## src/rtl/multicycle_ctrl_if.sv

```systemverilog
// Memory-port handshake between the multicycle control FSM and the memory.
// The controller is the master: it raises read/write requests and selects the
// address source; the memory answers with mem_ready on the cycle it completes.
interface multicycle_ctrl_if;
    logic mem_rd;
    logic mem_wr;
    logic iord;
    logic mem_ready;

    modport master (
        output mem_rd,
        output mem_wr,
        output iord,
        input  mem_ready
    );

    modport slave (
        input  mem_rd,
        input  mem_wr,
        input  iord,
        output mem_ready
    );
endinterface

```

## src/rtl/multicycle_ctrl.sv

```systemverilog
// Main control FSM of the multicycle RV64 core: sequences fetch, decode,
// execute, memory and writeback over the shared ALU, memory port and register
// file. Memory accesses are guarded by a watchdog; a timeout or an unsupported
// opcode parks the core in TRAP until reset.
module multicycle_ctrl #(
    parameter int MEM_TIMEOUT = 255,
    parameter int CNT_W       = 8
) (
    input  logic                clock,
    input  logic                reset,
    input  logic [6:0]          opcode,
    input  logic [2:0]          funct3,
    input  logic                alu_zero,
    multicycle_ctrl_if.master   mem,
    output logic [2:0]          imm_type,
    output logic [1:0]          alu_src_a,
    output logic [1:0]          alu_src_b,
    output logic [2:0]          alu_op,
    output logic                pc_src,
    output logic                pc_write,
    output logic                ir_write,
    output logic                reg_write,
    output logic [1:0]          wb_sel,
    output logic                halted
);

    localparam logic [6:0] OP_R    = 7'b0110011;
    localparam logic [6:0] OP_I    = 7'b0010011;
    localparam logic [6:0] OP_LD   = 7'b0000011;
    localparam logic [6:0] OP_ST   = 7'b0100011;
    localparam logic [6:0] OP_BR   = 7'b1100011;
    localparam logic [6:0] OP_JAL  = 7'b1101111;
    localparam logic [6:0] OP_JALR = 7'b1100111;
    localparam logic [6:0] OP_LUI  = 7'b0110111;

    // Last wait-counter value before the watchdog fires: a state that has
    // already waited MEM_TIMEOUT-1 cycles and still sees no mem_ready traps.
    localparam logic [CNT_W-1:0] CNT_LIMIT = CNT_W'(MEM_TIMEOUT - 1);

    typedef enum logic [3:0] {
        RST     = 4'd0,
        FETCH   = 4'd1,
        DECODE  = 4'd2,
        EX_R    = 4'd3,
        EX_I    = 4'd4,
        WB_ALU  = 4'd5,
        ADDR    = 4'd6,
        LD_MEM  = 4'd7,
        LD_WB   = 4'd8,
        ST_MEM  = 4'd9,
        BRANCH  = 4'd10,
        JAL     = 4'd11,
        JALR    = 4'd12,
        JALR_WB = 4'd13,
        LUI     = 4'd14,
        TRAP    = 4'd15
    } state_t;

    state_t           state_q, state_d;
    logic [CNT_W-1:0] cnt_q, cnt_d;
    logic [2:0]       imm_dec;
    logic             branch_taken;
    logic             cnt_at_limit;

    assign cnt_at_limit = (cnt_q == CNT_LIMIT);

    // Immediate format implied by the current opcode (I is the fallback).
    always_comb begin
        imm_dec = 3'b000;
        case (opcode)
            OP_ST:   imm_dec = 3'b001;
            OP_BR:   imm_dec = 3'b010;
            OP_JAL:  imm_dec = 3'b011;
            OP_LUI:  imm_dec = 3'b100;
            default: imm_dec = 3'b000;
        endcase
    end

    // BEQ/BNE resolution; every other funct3 falls through untaken.
    always_comb begin
        branch_taken = 1'b0;
        if (funct3 == 3'b000) begin
            branch_taken = alu_zero;
        end else if (funct3 == 3'b001) begin
            branch_taken = ~alu_zero;
        end
    end

    // State and wait-counter registers with synchronous reset.
    always_ff @(posedge clock) begin
        if (reset) begin
            state_q <= RST;
            cnt_q   <= '0;
        end else begin
            state_q <= state_d;
            cnt_q   <= cnt_d;
        end
    end

    // Next-state logic and watchdog counter update.
    always_comb begin
        state_d = state_q;
        cnt_d   = cnt_q;
        case (state_q)
            RST:    state_d = FETCH;
            FETCH, LD_MEM, ST_MEM: begin
                if (mem.mem_ready) begin
                    case (state_q)
                        FETCH:   state_d = DECODE;
                        LD_MEM:  state_d = LD_WB;
                        default: state_d = FETCH;
                    endcase
                end else if (cnt_at_limit) begin
                    state_d = TRAP;
                end else begin
                    cnt_d = cnt_q + CNT_W'(1);
                end
            end
            DECODE: begin
                case (opcode)
                    OP_R:          state_d = EX_R;
                    OP_I:          state_d = EX_I;
                    OP_LD, OP_ST:  state_d = ADDR;
                    OP_BR:         state_d = BRANCH;
                    OP_JAL:        state_d = JAL;
                    OP_JALR:       state_d = JALR;
                    OP_LUI:        state_d = LUI;
                    default:       state_d = TRAP;
                endcase
            end
            EX_R, EX_I: state_d = WB_ALU;
            WB_ALU:     state_d = FETCH;
            ADDR:       state_d = opcode[5] ? ST_MEM : LD_MEM;
            LD_WB:      state_d = FETCH;
            BRANCH:     state_d = FETCH;
            JAL:        state_d = FETCH;
            JALR:       state_d = JALR_WB;
            JALR_WB:    state_d = FETCH;
            LUI:        state_d = FETCH;
            TRAP:       state_d = TRAP;
            default:    state_d = RST;
        endcase
        // Every fresh entry into a memory-waiting state restarts the watchdog.
        if ((state_d != state_q) &&
            ((state_d == FETCH) || (state_d == LD_MEM) || (state_d == ST_MEM))) begin
            cnt_d = '0;
        end
    end

    // Moore control outputs; the only input-qualified strobes are the fetch
    // completion writes and the branch-taken PC load.
    always_comb begin
        imm_type    = 3'b000;
        alu_src_a   = 2'd0;
        alu_src_b   = 2'd0;
        alu_op      = 3'd0;
        pc_src      = 1'b0;
        pc_write    = 1'b0;
        ir_write    = 1'b0;
        mem.mem_rd  = 1'b0;
        mem.mem_wr  = 1'b0;
        mem.iord    = 1'b0;
        reg_write   = 1'b0;
        wb_sel      = 2'd0;
        halted      = 1'b0;
        case (state_q)
            FETCH: begin
                mem.mem_rd = 1'b1;
                alu_src_b  = 2'd1;
                ir_write   = mem.mem_ready;
                pc_write   = mem.mem_ready;
            end
            DECODE: begin
                alu_src_b = 2'd2;
            end
            EX_R: begin
                alu_src_a = 2'd1;
                alu_op    = 3'd2;
            end
            EX_I: begin
                alu_src_a = 2'd1;
                alu_src_b = 2'd2;
                alu_op    = 3'd2;
            end
            WB_ALU: begin
                reg_write = 1'b1;
            end
            ADDR, JALR: begin
                alu_src_a = 2'd1;
                alu_src_b = 2'd2;
            end
            LD_MEM: begin
                mem.mem_rd = 1'b1;
                mem.iord   = 1'b1;
            end
            LD_WB: begin
                reg_write = 1'b1;
                wb_sel    = 2'd1;
            end
            ST_MEM: begin
                mem.mem_wr = 1'b1;
                mem.iord   = 1'b1;
            end
            BRANCH: begin
                alu_src_a = 2'd1;
                alu_op    = 3'd1;
                pc_write  = branch_taken;
                pc_src    = branch_taken;
            end
            JAL, JALR_WB: begin
                reg_write = 1'b1;
                wb_sel    = 2'd2;
                pc_write  = 1'b1;
                pc_src    = 1'b1;
            end
            LUI: begin
                reg_write = 1'b1;
                wb_sel    = 2'd3;
            end
            TRAP: begin
                halted = 1'b1;
            end
            default: begin
            end
        endcase
        // The immediate format stays on the sign-extender from DECODE until the
        // instruction retires.
        if ((state_q != RST) && (state_q != FETCH) && (state_q != TRAP)) begin
            imm_type = imm_dec;
        end
    end

endmodule
```

## src/flat_wrapper.sv

```systemverilog
// flat-port wrapper written by rule: the top's interface ports become plain ports
module multicycle_ctrl_flat 
#(
    parameter int MEM_TIMEOUT = 255,
    parameter int CNT_W       = 8
)
  (clock, reset, opcode, funct3, alu_zero, imm_type, alu_src_a, alu_src_b, alu_op, pc_src, pc_write, ir_write, reg_write, wb_sel, halted, mem_mem_rd, mem_mem_wr, mem_iord, mem_mem_ready);
  multicycle_ctrl_if mem_i ();
  input  logic clock;
  input  logic reset;
  input  logic [6:0] opcode;
  input  logic [2:0] funct3;
  input  logic alu_zero;
  output logic [2:0] imm_type;
  output logic [1:0] alu_src_a;
  output logic [1:0] alu_src_b;
  output logic [2:0] alu_op;
  output logic pc_src;
  output logic pc_write;
  output logic ir_write;
  output logic reg_write;
  output logic [1:0] wb_sel;
  output logic halted;
  output wire logic [$bits(mem_i.mem_rd)-1:0] mem_mem_rd;
  output wire logic [$bits(mem_i.mem_wr)-1:0] mem_mem_wr;
  output wire logic [$bits(mem_i.iord)-1:0] mem_iord;
  input wire logic [$bits(mem_i.mem_ready)-1:0] mem_mem_ready;
  assign mem_mem_rd = mem_i.mem_rd;
  assign mem_mem_wr = mem_i.mem_wr;
  assign mem_iord = mem_i.iord;
  assign mem_i.mem_ready = mem_mem_ready;
  multicycle_ctrl #(.MEM_TIMEOUT(MEM_TIMEOUT), .CNT_W(CNT_W)) u_core (.clock(clock), .reset(reset), .opcode(opcode), .funct3(funct3), .alu_zero(alu_zero), .mem(mem_i), .imm_type(imm_type), .alu_src_a(alu_src_a), .alu_src_b(alu_src_b), .alu_op(alu_op), .pc_src(pc_src), .pc_write(pc_write), .ir_write(ir_write), .reg_write(reg_write), .wb_sel(wb_sel), .halted(halted));
endmodule
```

## config.mk

```make
export PLATFORM = ihp-sg13g2
export DESIGN_NAME = multicycle_ctrl_flat
export DESIGN_NICKNAME = d
export VERILOG_FILES = /design/src/rtl/multicycle_ctrl_if.sv /design/src/rtl/multicycle_ctrl.sv /design/src/flat_wrapper.sv
export SDC_FILE = /design/constraint.sdc
export NUM_CORES = 1
export LEC_CHECK = 0
export ABC_AREA = 1
export BUFFER_PORTS_ARGS = -buffer_cell sg13g2_buf_2
export CAP_MARGIN = 0
export CORE_AREA = 25 25 91 94
export DETAILED_ROUTE_END_ITERATION = 10
export DIE_AREA = 0 0 116 119
export GPL_TIMING_DRIVEN = 0
export PLACE_DENSITY = 0.86
export SLEW_MARGIN = 20
export SYNTH_ARGS = -nofsm -noshare
export SYNTH_HDL_FRONTEND = slang
export SYNTH_SLANG_ARGS = --single-unit
```

## constraint.sdc

```tcl
create_clock -name clock -period 1.6 [get_ports clock]
set_input_delay 0.16 -clock clock [delete_from_list [all_inputs] [get_ports clock]]
set_output_delay 0.16 -clock clock [all_outputs]
set_load 0.005 [all_outputs]
```

==> results of run 1 <==
## final cells by class
cell class                      instances  area, µm²  area share [%]
Timing Repair Buffer                   32        288            11.6
Clock buffer                            3       27.2            1.09
Inverter                               24        140            5.62
Sequential cell                        12        588            23.6
Buffer                                  3       21.8           0.875
Multi-Input combinational cell        143       1320            53.1
Tie cell                               14        102            4.08
## through the flow
stage               power [µW]  instance area [µm²]  hold WS, ps
CTS                       1080                 2490          116
global placement           979                 2450          297
finish                    1070                 2490          122
global route              1170                 2490          103
detailed placement         989                 2460          298
floorplan                  834                 2170          219
## where the power goes
part / total [µW] / switching, µW / internal, µW
registers: 483 / 32.8 / 450
clock network: 93.4 / 55.8 / 37.4
logic: 494 / 291 / 203
## cell families after synthesis
group,after synthesis,synth area share (%)
AO/OA/AOI/OAI,22,10.1
buffers and inverters,27,7.75
XOR/XNOR,6,4.18
AND/OR/NAND/NOR,115,49.1
other,2,0.696
flip-flops,12,28.2
## path summary, 6_finish.rpt
| path | end | depth (start not counted) | slack, ps |
|---|---|---|---|
| worst min register to register | u_core.cnt_q[3] | 3 | 360 |
| worst min-delay path | u_core.cnt_q[2] | 2 | 120 |
| worst max-delay path | u_core.cnt_q[7] | 12 | 210 |
| worst max register to register | u_core.cnt_q[7] | 12 | 210 |
## state kept, by name, indices dropped and copies added, names as in the netlist
register        flops
u_core.state_q      4
u_core.cnt_q        8
## cell usage in the layout (no fill, tap or decap), types with 2 or more instances in the layout
cell type | synthesis | final
sg13g2_nand2_1 | 36 | 36
sg13g2_buf_2 | 0 | 34
sg13g2_nor2_1 | 24 | 24
sg13g2_inv_1 | 19 | 19
sg13g2_a21oi_1 | 13 | 13
sg13g2_dfrbpq_1 | 12 | 12
sg13g2_tiehi | 1 | 12
sg13g2_nor2_2 | 11 | 11
sg13g2_nand2_2 | 10 | 10
sg13g2_nor3_1 | 7 | 7
sg13g2_inv_2 | 5 | 5
sg13g2_o21ai_1 | 5 | 5
sg13g2_nand3_1 | 4 | 4
sg13g2_nor2b_2 | 4 | 4
sg13g2_nand3b_1 | 4 | 4
sg13g2_or2_1 | 4 | 4
sg13g2_buf_1 | 3 | 4
sg13g2_xnor2_1 | 4 | 4
sg13g2_nor2b_1 | 3 | 3
sg13g2_and2_1 | 3 | 3
sg13g2_a22oi_1 | 2 | 2
sg13g2_a21o_1 | 2 | 2
sg13g2_xor2_1 | 2 | 2
sg13g2_nor3_2 | 2 | 2
sg13g2_tielo | 1 | 2
## routing by layer
| layer | up-vias | global-route usage (%) | part of all wire [%] |
|---|---|---|---|
| Metal1 | 661 | - | - |
| Metal2 | 444 | 11.8 | 55 |
| Metal3 | 29 | 6.22 | 41 |
| Metal4 | 0 | 0.170 | 3.3 |
| Metal5 | - | 0 | 0 |
==> impl_metrics.ini, run 1 <==
[yosys]
synthTopCellsByCount = 36 x sg13g2_nand2_1, 24 x sg13g2_nor2_1, 19 x sg13g2_inv_1, 13 x sg13g2_a21oi_1, 12 x sg13g2_dfrbpq_1
register_bit_total_from_synthesis = 12
yosys_warnings = 1
synth.yosys.seq_area_share_pct = 28.2
commonest_register_cell_after_synthesis = sg13g2_dfrbpq_1
largest_area_contributor_in_the_synthesized_netlist = sg13g2_dfrbpq_1
share_of_the_synthesized_area_in_the_top_cell_type_pct = 28.2
synthCells = 184
synth_most_common_cell = sg13g2_nand2_1
synthTopCellsByArea = sg13g2_dfrbpq_1 28%, sg13g2_nand2_1 13%, sg13g2_nor2_1 8.4%
syn-mean-instance-area_um2 = 11.3
ys_types = 27
synthesis.area_um2 = 2080

[cts]
number_of_sinks_on_the_clock_net = 12
postCtsSetupRepairBufs = 0
cts_root_buffer = sg13g2_buf_2
ctsResizeCount = 0
post_cts_hold_buffer_count = 0
clk_latency_ps = 170
cts.clk_slew.worst_paths_ps = 60
cts.path.max_buffers = 2
clock_tree_from_tritoncts = done
cts.htree.levels = 1
numCtsBuffers = 3

[worst_setup_path]
crit_chain = nand2_2, inv_2, nand2_2, nand2_2, inv_2, nor2_2, inv_2, nor2_2, and2_1, nand2_2, xor2_1, nor3_2
crit_start = u_core.state_q[1]
critical_path_arrival_ps = 1430
most_common_cell_on_crit_path = sg13g2_nand2_2
r2r-start = u_core.state_q[1]
critical_path_required_ps = 1640
cpMaxStageDelayCell = sg13g2_dfrbpq_1
cp_slowest_stage_delay_ps = 270
cp_top_family = simple AND/OR/NAND/NOR gates
critical_path.max_fanout = 7
critical_path.startpoint_type = flop
worstSetupEndpointType = flop
crit_buf_inv = 3
worst-setup-path-type = reg -> reg

[routing]
average_wire_per_standard_cell_um = 17.8
drt-vias-per-instance = 4.91
drcViolationCount = 0
finalWirelength_mm = 4.12
antenna_violating_nets_post_route = 0
detailroute.wirelength.metal4_um = 137
vias = 1134
detailedRoute.firstIterationViolations = 115
routedLengthmetal2_mm = 2.29
detailroute.wirelength.metal3_mm = 1.70
first_pass_iters = 4

[timing]
unrepaired_setup_endpoints_after_global_routing = no
fin_ws_ps = 212
max_clock_freq_mhz = 720
final.min_clock_period_ps = 1390
maxSlewViolCount = 0
worst_clock_skew_ps = 3.21
final_min_period_over_clock_period_pct = 86.8
setup_violations = 0
finalHoldViolCount = 0
worst_slew_pin_tran_ps = 179
max_fanout_violation_count = 0
normalized_max_slew_margin_pct = 92.9
total_negative_slack_ps = 0

[final_layout]
layout-drive-gt1-share_pct = 29.0
final_nets = 247
insertedDiodeCount = 0
final_cell_count_no_fill = 231
nFillCells = 265
final_core_utilization_pct = 59.3
layout-area-overhead-vs-synth_pct = 19.3

[die]
dieArea_um2 = 13800
nWellTaps = 0
chipHeight_um = 119
pin_count = 34
rows = 17
floorplan.initialDensity_pct = 49.7
floorplan.die.width_um = 116
design.core.area_um2 = 4190

[global_routing]
track_usage_pct = 4.36
largest_net_degree_at_the_start_of_global_routing = 9
grt_pass1_wl_mm = 7.01
first_global_vias = 1167
gr-total-overflow = 0
grt_antenna_before_repair = 0

[power_and_ir_drop]
powerDensity_nw_per_um2 = 430
vdd.ir_drop.worst_mv = 2.35
power.leakage_uw = 0.114

[min_path]
hold_path.class = in -> reg
timing.hold.worst.start = reset

[place]
place_ws_ps = 231
globalplace.congestion = 0.496
place.detailed.hpwl_mm = 3.60
placement.io_buffers = 31
placed_cells_incl_taps = 228

[outcome]
result_of_the_run = complete, no violations

[run]
maxCapViolCount = 0
(Power assumes the default switching activity.)
==> run 2: changes to the inputs <==
--- a/config.mk
+++ b/config.mk
@@ -8,11 +8,12 @@
 export ABC_AREA = 1
 export BUFFER_PORTS_ARGS = -buffer_cell sg13g2_buf_2
 export CAP_MARGIN = 0
-export CORE_AREA = 25 25 91 94
+export CORE_AREA = 25 25 89 92
 export DETAILED_ROUTE_END_ITERATION = 10
-export DIE_AREA = 0 0 116 119
+export DIE_AREA = 0 0 114 117
 export GPL_TIMING_DRIVEN = 0
-export PLACE_DENSITY = 0.86
+export PLACE_DENSITY = 0.9
+export SETUP_SLACK_MARGIN = 0.3
 export SLEW_MARGIN = 20
 export SYNTH_ARGS = -nofsm -noshare
 export SYNTH_HDL_FRONTEND = slang
==> run 2 against run 1 <==
Setup slack better by 20 ps. Routed wire length grew 6.8%. Largest power group unchanged. Sequential power increased by 1%.
==> impl_metrics.ini, run 2 (synthesis gave the netlist of run 1 again) <==
[final_layout]
largest_reg_flops = 8
final_nets = 264
insertedDiodeCount = 0
most_frequent_cells_in_the_layout = 34 x sg13g2_buf_2, 32 x sg13g2_nand2_1, 20 x sg13g2_nor2_1, 20 x sg13g2_buf_1
nFillCells = 217
multi_input_area_um2 = 1380
most_common_cell_after_layout_fill_and_taps_aside = sg13g2_buf_2
layout-drive-gt1-share_pct = 35.9
layout_top_registers = u_core.cnt_q (8), u_core.state_q (4)
reg_with_most_ffs = u_core.cnt_q
layout-area-overhead-vs-synth_pct = 29.4
layout.area.seq_um2 = 595

[worst_setup_path]
timing.reg2reg.worst_path_depth = 13
critical_path_arrival_ps = 1400
critical_path.max_fanout = 7
most_common_cell_on_crit_path = sg13g2_nand2_2
crit_chain = nand2_2, inv_2, nand2_2, nand2_2, nand2_1, a21oi_1, nor2_2, nor2b_2, nand2_1, nand2_2, nor2b_2, buf_1, nor3_2
worstSetupEndpointType = flop
ff2ff_setup_slack_ps = 230
cp_slowest_stage_delay_ps = 250
critical_path.startpoint_type = flop
r2r-end = u_core.cnt_q[5]
cpMaxStageDelayCell = sg13g2_dfrbpq_2
critical_path_required_ps = 1640
r2r-start = u_core.state_q[1]
worst-setup-path-type = reg -> reg

[routing]
finalWirelength_mm = 4.40
drcViolationCount = 0
detailedRoute.firstIterationViolations = 155
antenna_violating_nets_post_route = 0
first_pass_iters = 4
average_wire_per_standard_cell_um = 17.7
vias = 1253
drt-vias-per-instance = 5.05

[cts]
post_cts_hold_buffer_count = 0
cts.htree.levels = 1
cts.path.max_buffers = 2
clk_latency_ps = 160
cts_root_buffer = sg13g2_buf_2
clock_tree_from_tritoncts = done
number_of_sinks_on_the_clock_net = 12
numCtsBuffers = 3
cts.clk_slew.worst_paths_ps = 70

[place]
globalplace.congestion = 0.562
place.detailed.hpwl_mm = 3.59
placement.io_buffers = 31

[global_routing]
grt_pass1_wl_mm = 6.90
use_metal2_pct = 11.8
largest_net_degree_at_the_start_of_global_routing = 9
grt_antenna_before_repair = 0
first_global_vias = 1202
gr-total-overflow = 0
grt_use_metal3_pct = 6.42
track_usage_pct = 4.45
globalRoutemetal4Util_pct = 0.104
global_route.peak_usage_layer = Metal2

[die]
chipHeight_um = 117
pin_count = 34
nWellTaps = 0
floorplan.die.width_um = 114
design.core.area_um2 = 4070
floorplan.initialDensity_pct = 51.2
rows = 17
dieArea_um2 = 13300

[timing]
final_min_period_over_clock_period_pct = 85.5
max_clock_freq_mhz = 731
normalized_max_slew_margin_pct = 92.5
finalHoldViolCount = 0
final.min_clock_period_ps = 1370
worst_clock_skew_ps = 4.53
max_fanout_violation_count = 0
maxSlewViolCount = 0
total_negative_slack_ps = 0
setup_violations = 0
worst_slew_pin_tran_ps = 188
unrepaired_setup_endpoints_after_global_routing = yes

[power_and_ir_drop]
seq_power_share_pct = 40.0
fin_total_pwr_uw = 1220
internal_power_uw = 787
pwr-share-comb_pct = 52.4
power.leakage_uw = 0.101
powerDensity_nw_per_um2 = 453
vdd.ir_drop.worst_mv = 5.19
clock_power_share_pct = 7.7
total_switching_power_uw = 435
netSwitchingFraction_pct = 35.6

[min_path]
min_delay_worst_endpoint = u_core.cnt_q[2]
timing.hold.worst.start = reset
holdPathStages = 2
hold_path.class = in -> reg

[outcome]
result_of_the_run = complete, no violations

[run]
maxCapViolCount = 0
[run 2: changes by cell type in the layout (fill, tap and decap cells not counted), moves of 4 or more]
cell / delta
sg13g2_nor2_1: -4
sg13g2_inv_1: -4
sg13g2_buf_1: +16
sg13g2_inv_2: +4
sg13g2_nand2_2: +4
sg13g2_dfrbpq_2: +4
sg13g2_nor2_2: +4
sg13g2_nand2_1: -4
sg13g2_dfrbpq_1: -4
[run 2: repair_timing]
action / CTS / global route
pin swaps: 2 / 8
setup endpoints to repair: 10 / 10
hold endpoints to repair: 0 / 0
gates resized for setup: 5 / 16
setup buffers: 3 / 14
[run 2: how the worst max path moves through the flow]
stage | slack, ps | to | from
after floorplan | 420 | u_core.cnt_q[7] | u_core.state_q[1]
after global placement | 250 | u_core.cnt_q[4] | u_core.state_q[1]
after detailed placement | 240 | u_core.cnt_q[4] | u_core.state_q[1]
after CTS | 300 | u_core.cnt_q[0] | u_core.state_q[1]
after global routing | 140 | u_core.cnt_q[5] | u_core.state_q[1]
final | 230 | u_core.cnt_q[5] | u_core.state_q[1]
[run 2: worst max-delay path, delay by kind of cell, from the launching register on]
kind,cells,cell delay (ps)
compound gates,1,100
buf+inv,2,130
flops,1,250
simple gates,10,760
[run 2: layout make-up]
cell class / count / area share, %
tie cells: 14 / 3.77
inverters: 24 / 5.45
plain buffers: 3 / 0.807
multi-input cells: 143 / 51.0
repair buffers: 49 / 15.9
flip-flops and latches: 12 / 22.1
clock buffers: 3 / 1.01
[run 2: through the flow]
stage	area [µm²]	hold slack, ps	instances	utilization [%]	setup slack (ps)
final	2700	131	248	66.3	231
after floorplan	2170	219	196	-	423
after global placement	2450	307	227	60.2	250
after CTS	2540	123	234	62.3	301
after global routing	2700	117	248	66.3	137
after detailed placement	2460	302	228	60.4	236
[run 2: routing by layer]
metal,share of wire [%],up-vias,wire [µm]
Metal1,-,697,-
Metal2,57,539,2520
Metal3,41,17,1820
Metal4,1.4,0,63
Metal5,0,-,0
[run 2: power by group through the flow]
stage | registers, µW | clock network (µW) | logic (µW)
after floorplan | 482 | 0 | 352
after detailed placement | 489 | 0 | 497
after global routing | 492 | 105 | 707
after global placement | 488 | 0 | 490
final | 488 | 93.9 | 640
after CTS | 486 | 95.2 | 568
==> run 3: changes to the inputs <==
--- a/config.mk
+++ b/config.mk
@@ -8,12 +8,14 @@
 export ABC_AREA = 1
 export BUFFER_PORTS_ARGS = -buffer_cell sg13g2_buf_2
 export CAP_MARGIN = 0
-export CORE_AREA = 25 25 89 92
+export CORE_AREA = 25 25 99 102
+export CTS_CLUSTER_SIZE = 7
 export DETAILED_ROUTE_END_ITERATION = 10
-export DIE_AREA = 0 0 114 117
+export DIE_AREA = 0 0 124 127
 export GPL_TIMING_DRIVEN = 0
-export PLACE_DENSITY = 0.9
+export PLACE_DENSITY = 0.72
 export SETUP_SLACK_MARGIN = 0.3
+export SKIP_LAST_GASP = 1
 export SLEW_MARGIN = 20
 export SYNTH_ARGS = -nofsm -noshare
 export SYNTH_HDL_FRONTEND = slang
==> run 3 against run 2 <==
Sequential share of layout area up 0.10 points. Critical path type unchanged. Cell area decreased by 0.47%. Largest cell class unchanged. Critical path depth fell by 1. Routed wire length down 3.5%. Combinational power is 0.9% lower.
==> impl_metrics.ini, run 3 (synthesis gave the netlist of run 1 again) <==
[place]
place.detailed.hpwl_mm = 3.51
globalplace.congestion = 0.526
placement.io_buffers = 31

[min_path]
timing.hold.worst.start = reset
holdPathStages = 2
min_delay_worst_endpoint = u_core.cnt_q[2]
hold_path.class = in -> reg

[routing]
drcViolationCount = 0
drt-vias-per-instance = 4.81
antenna_violating_nets_post_route = 0
vias = 1163
average_wire_per_standard_cell_um = 17.5
finalWirelength_mm = 4.24
first_pass_iters = 4
detailedRoute.firstIterationViolations = 78

[timing]
normalized_max_slew_margin_pct = 92.1
max_fanout_violation_count = 0
worst_slew_pin_tran_ps = 197
maxSlewViolCount = 0
finalHoldViolCount = 0
total_negative_slack_ps = 0
worst_clock_skew_ps = 0.894
holdWs_ps = 124
final.min_clock_period_ps = 1300
setup_violations = 0
unrepaired_setup_endpoints_after_global_routing = yes
max_clock_freq_mhz = 769
final_min_period_over_clock_period_pct = 81.2

[power_and_ir_drop]
clock_power_share_pct = 10.0
power.leakage_uw = 0.170
vdd.ir_drop.worst_mv = 6.19
seq_power_share_pct = 39.4
powerDensity_nw_per_um2 = 467
total_switching_power_uw = 433
netSwitchingFraction_pct = 34.6
pwr-share-comb_pct = 50.6
internal_power_uw = 820

[cts]
clk_latency_ps = 170
cts.htree.levels = 1
cts_root_buffer = sg13g2_buf_4
numCtsBuffers = 3
number_of_sinks_on_the_clock_net = 12
cts.clk_slew.worst_paths_ps = 40
clock_tree_from_tritoncts = done
cts.path.max_buffers = 2
post_cts_hold_buffer_count = 0

[worst_setup_path]
critical_path_required_ps = 1640
timing.reg2reg.worst_path_depth = 12
ff2ff_setup_slack_ps = 300
worst-setup-path-type = reg -> reg
critical_path.startpoint_type = flop
r2r-start = u_core.state_q[1]
r2r-end = u_core.cnt_q[5]
critical_path.max_fanout = 8
worstSetupEndpointType = flop
critical_path_arrival_ps = 1340

[final_layout]
most_common_cell_after_layout_fill_and_taps_aside = sg13g2_buf_2
layout.area.seq_um2 = 595
layout-drive-gt1-share_pct = 38.4
nFillCells = 338
final_core_utilization_pct = 50.9
most_frequent_cells_in_the_layout = 31 x sg13g2_buf_2, 28 x sg13g2_nand2_1, 19 x sg13g2_nor2_1
final_nets = 258
layout-area-overhead-vs-synth_pct = 28.8
multi_input_area_um2 = 1390
layout_top_registers = u_core.cnt_q (8), u_core.state_q (4)
insertedDiodeCount = 0
reg_with_most_ffs = u_core.cnt_q
largest_reg_flops = 8

[global_routing]
grt_antenna_before_repair = 0
largest_net_degree_at_the_start_of_global_routing = 9
grt_pass1_wl_mm = 6.90
first_global_vias = 1167
track_usage_pct = 3.71
gr-total-overflow = 0

[die]
rows = 19
design.core.area_um2 = 5270
chipHeight_um = 127
floorplan.initialDensity_pct = 39.5
pin_count = 34
nWellTaps = 0
floorplan.die.width_um = 124
dieArea_um2 = 15700

[outcome]
result_of_the_run = complete, no violations

[run]
maxCapViolCount = 0
==> run 3: changes by cell type in the layout (fill, tap and decap cells not counted), sizes merged <==
cell / previous run / this run
buf: 55 / 49
==> run 3: how the worst max path moves through the flow <==
| stage | slack [ps] | end | startpoint | cells past startpoint |
|---|---|---|---|---|
| floorplan | 420 | u_core.cnt_q[7] | u_core.state_q[1] | 12 |
| global placement | 230 | u_core.cnt_q[4] | u_core.state_q[1] | 10 |
| detailed placement | 210 | u_core.cnt_q[4] | u_core.state_q[1] | 11 |
| CTS | 310 | pc_write | u_core.state_q[3] | 8 |
| global route | 180 | u_core.cnt_q[5] | u_core.state_q[1] | 11 |
| finish | 300 | u_core.cnt_q[5] | u_core.state_q[1] | 12 |
==> run 3: what timing repair did <==
item | CTS | global route
setup buffers | 2 | 9
pin swaps | 0 | 9
endpoints found under the setup margin | 9 | 10
resized for setup | 5 | 20
==> run 3: through the flow <==
stage          instances  area [µm²]  power (µW)  setup WS [ps]
2_1_floorplan        196        2170         834            423
3_3_place_gp         227        2450         989            226
3_5_place_dp         228        2460         994            211
4_1_cts              233        2550        1190            314
5_1_grt              242        2690        1350            182
6_report             242        2690        1250            300
==> run 3: layout make-up <==
type / instances / area share, %
multi-input combinational: 143 / 51.9
sequential: 12 / 22.2
timing repair buffer: 43 / 14.3
inverter: 24 / 5.41
tie: 14 / 3.78
clock buffer: 3 / 1.62
buffer: 3 / 0.811
==> run 3: metal layers <==
| metal | GRT usage (%) | up-vias | wire (µm) |
|---|---|---|---|
| Metal5 | 0 | - | 0 |
| Metal4 | 0 | 0 | 52 |
| Metal3 | 5.51 | 8 | 1740 |
| Metal2 | 9.89 | 469 | 2450 |
| Metal1 | - | 686 | - |
==> run 3: worst max-delay path, stage by stage (launching register included) <==
cell,delay (ps)
sg13g2_dfrbpq_2,250
sg13g2_inv_2,50
sg13g2_nor2_2,100
sg13g2_and2_2,140
sg13g2_nand2b_1,70
sg13g2_nor2b_2,90
sg13g2_o21ai_1,50
sg13g2_nand2b_2,130
sg13g2_inv_2,30
sg13g2_nand2_2,30
sg13g2_nor2b_2,110
sg13g2_buf_8,90
sg13g2_nor3_1,30
==> run 3: power groups by stage <==
stage	clock network [µW]	logic, µW	registers [µW]
detailed placement	0	503	491
finish	125	634	494
CTS	130	572	491
floorplan	0	352	482
global placement	0	498	491
global route	139	713	497
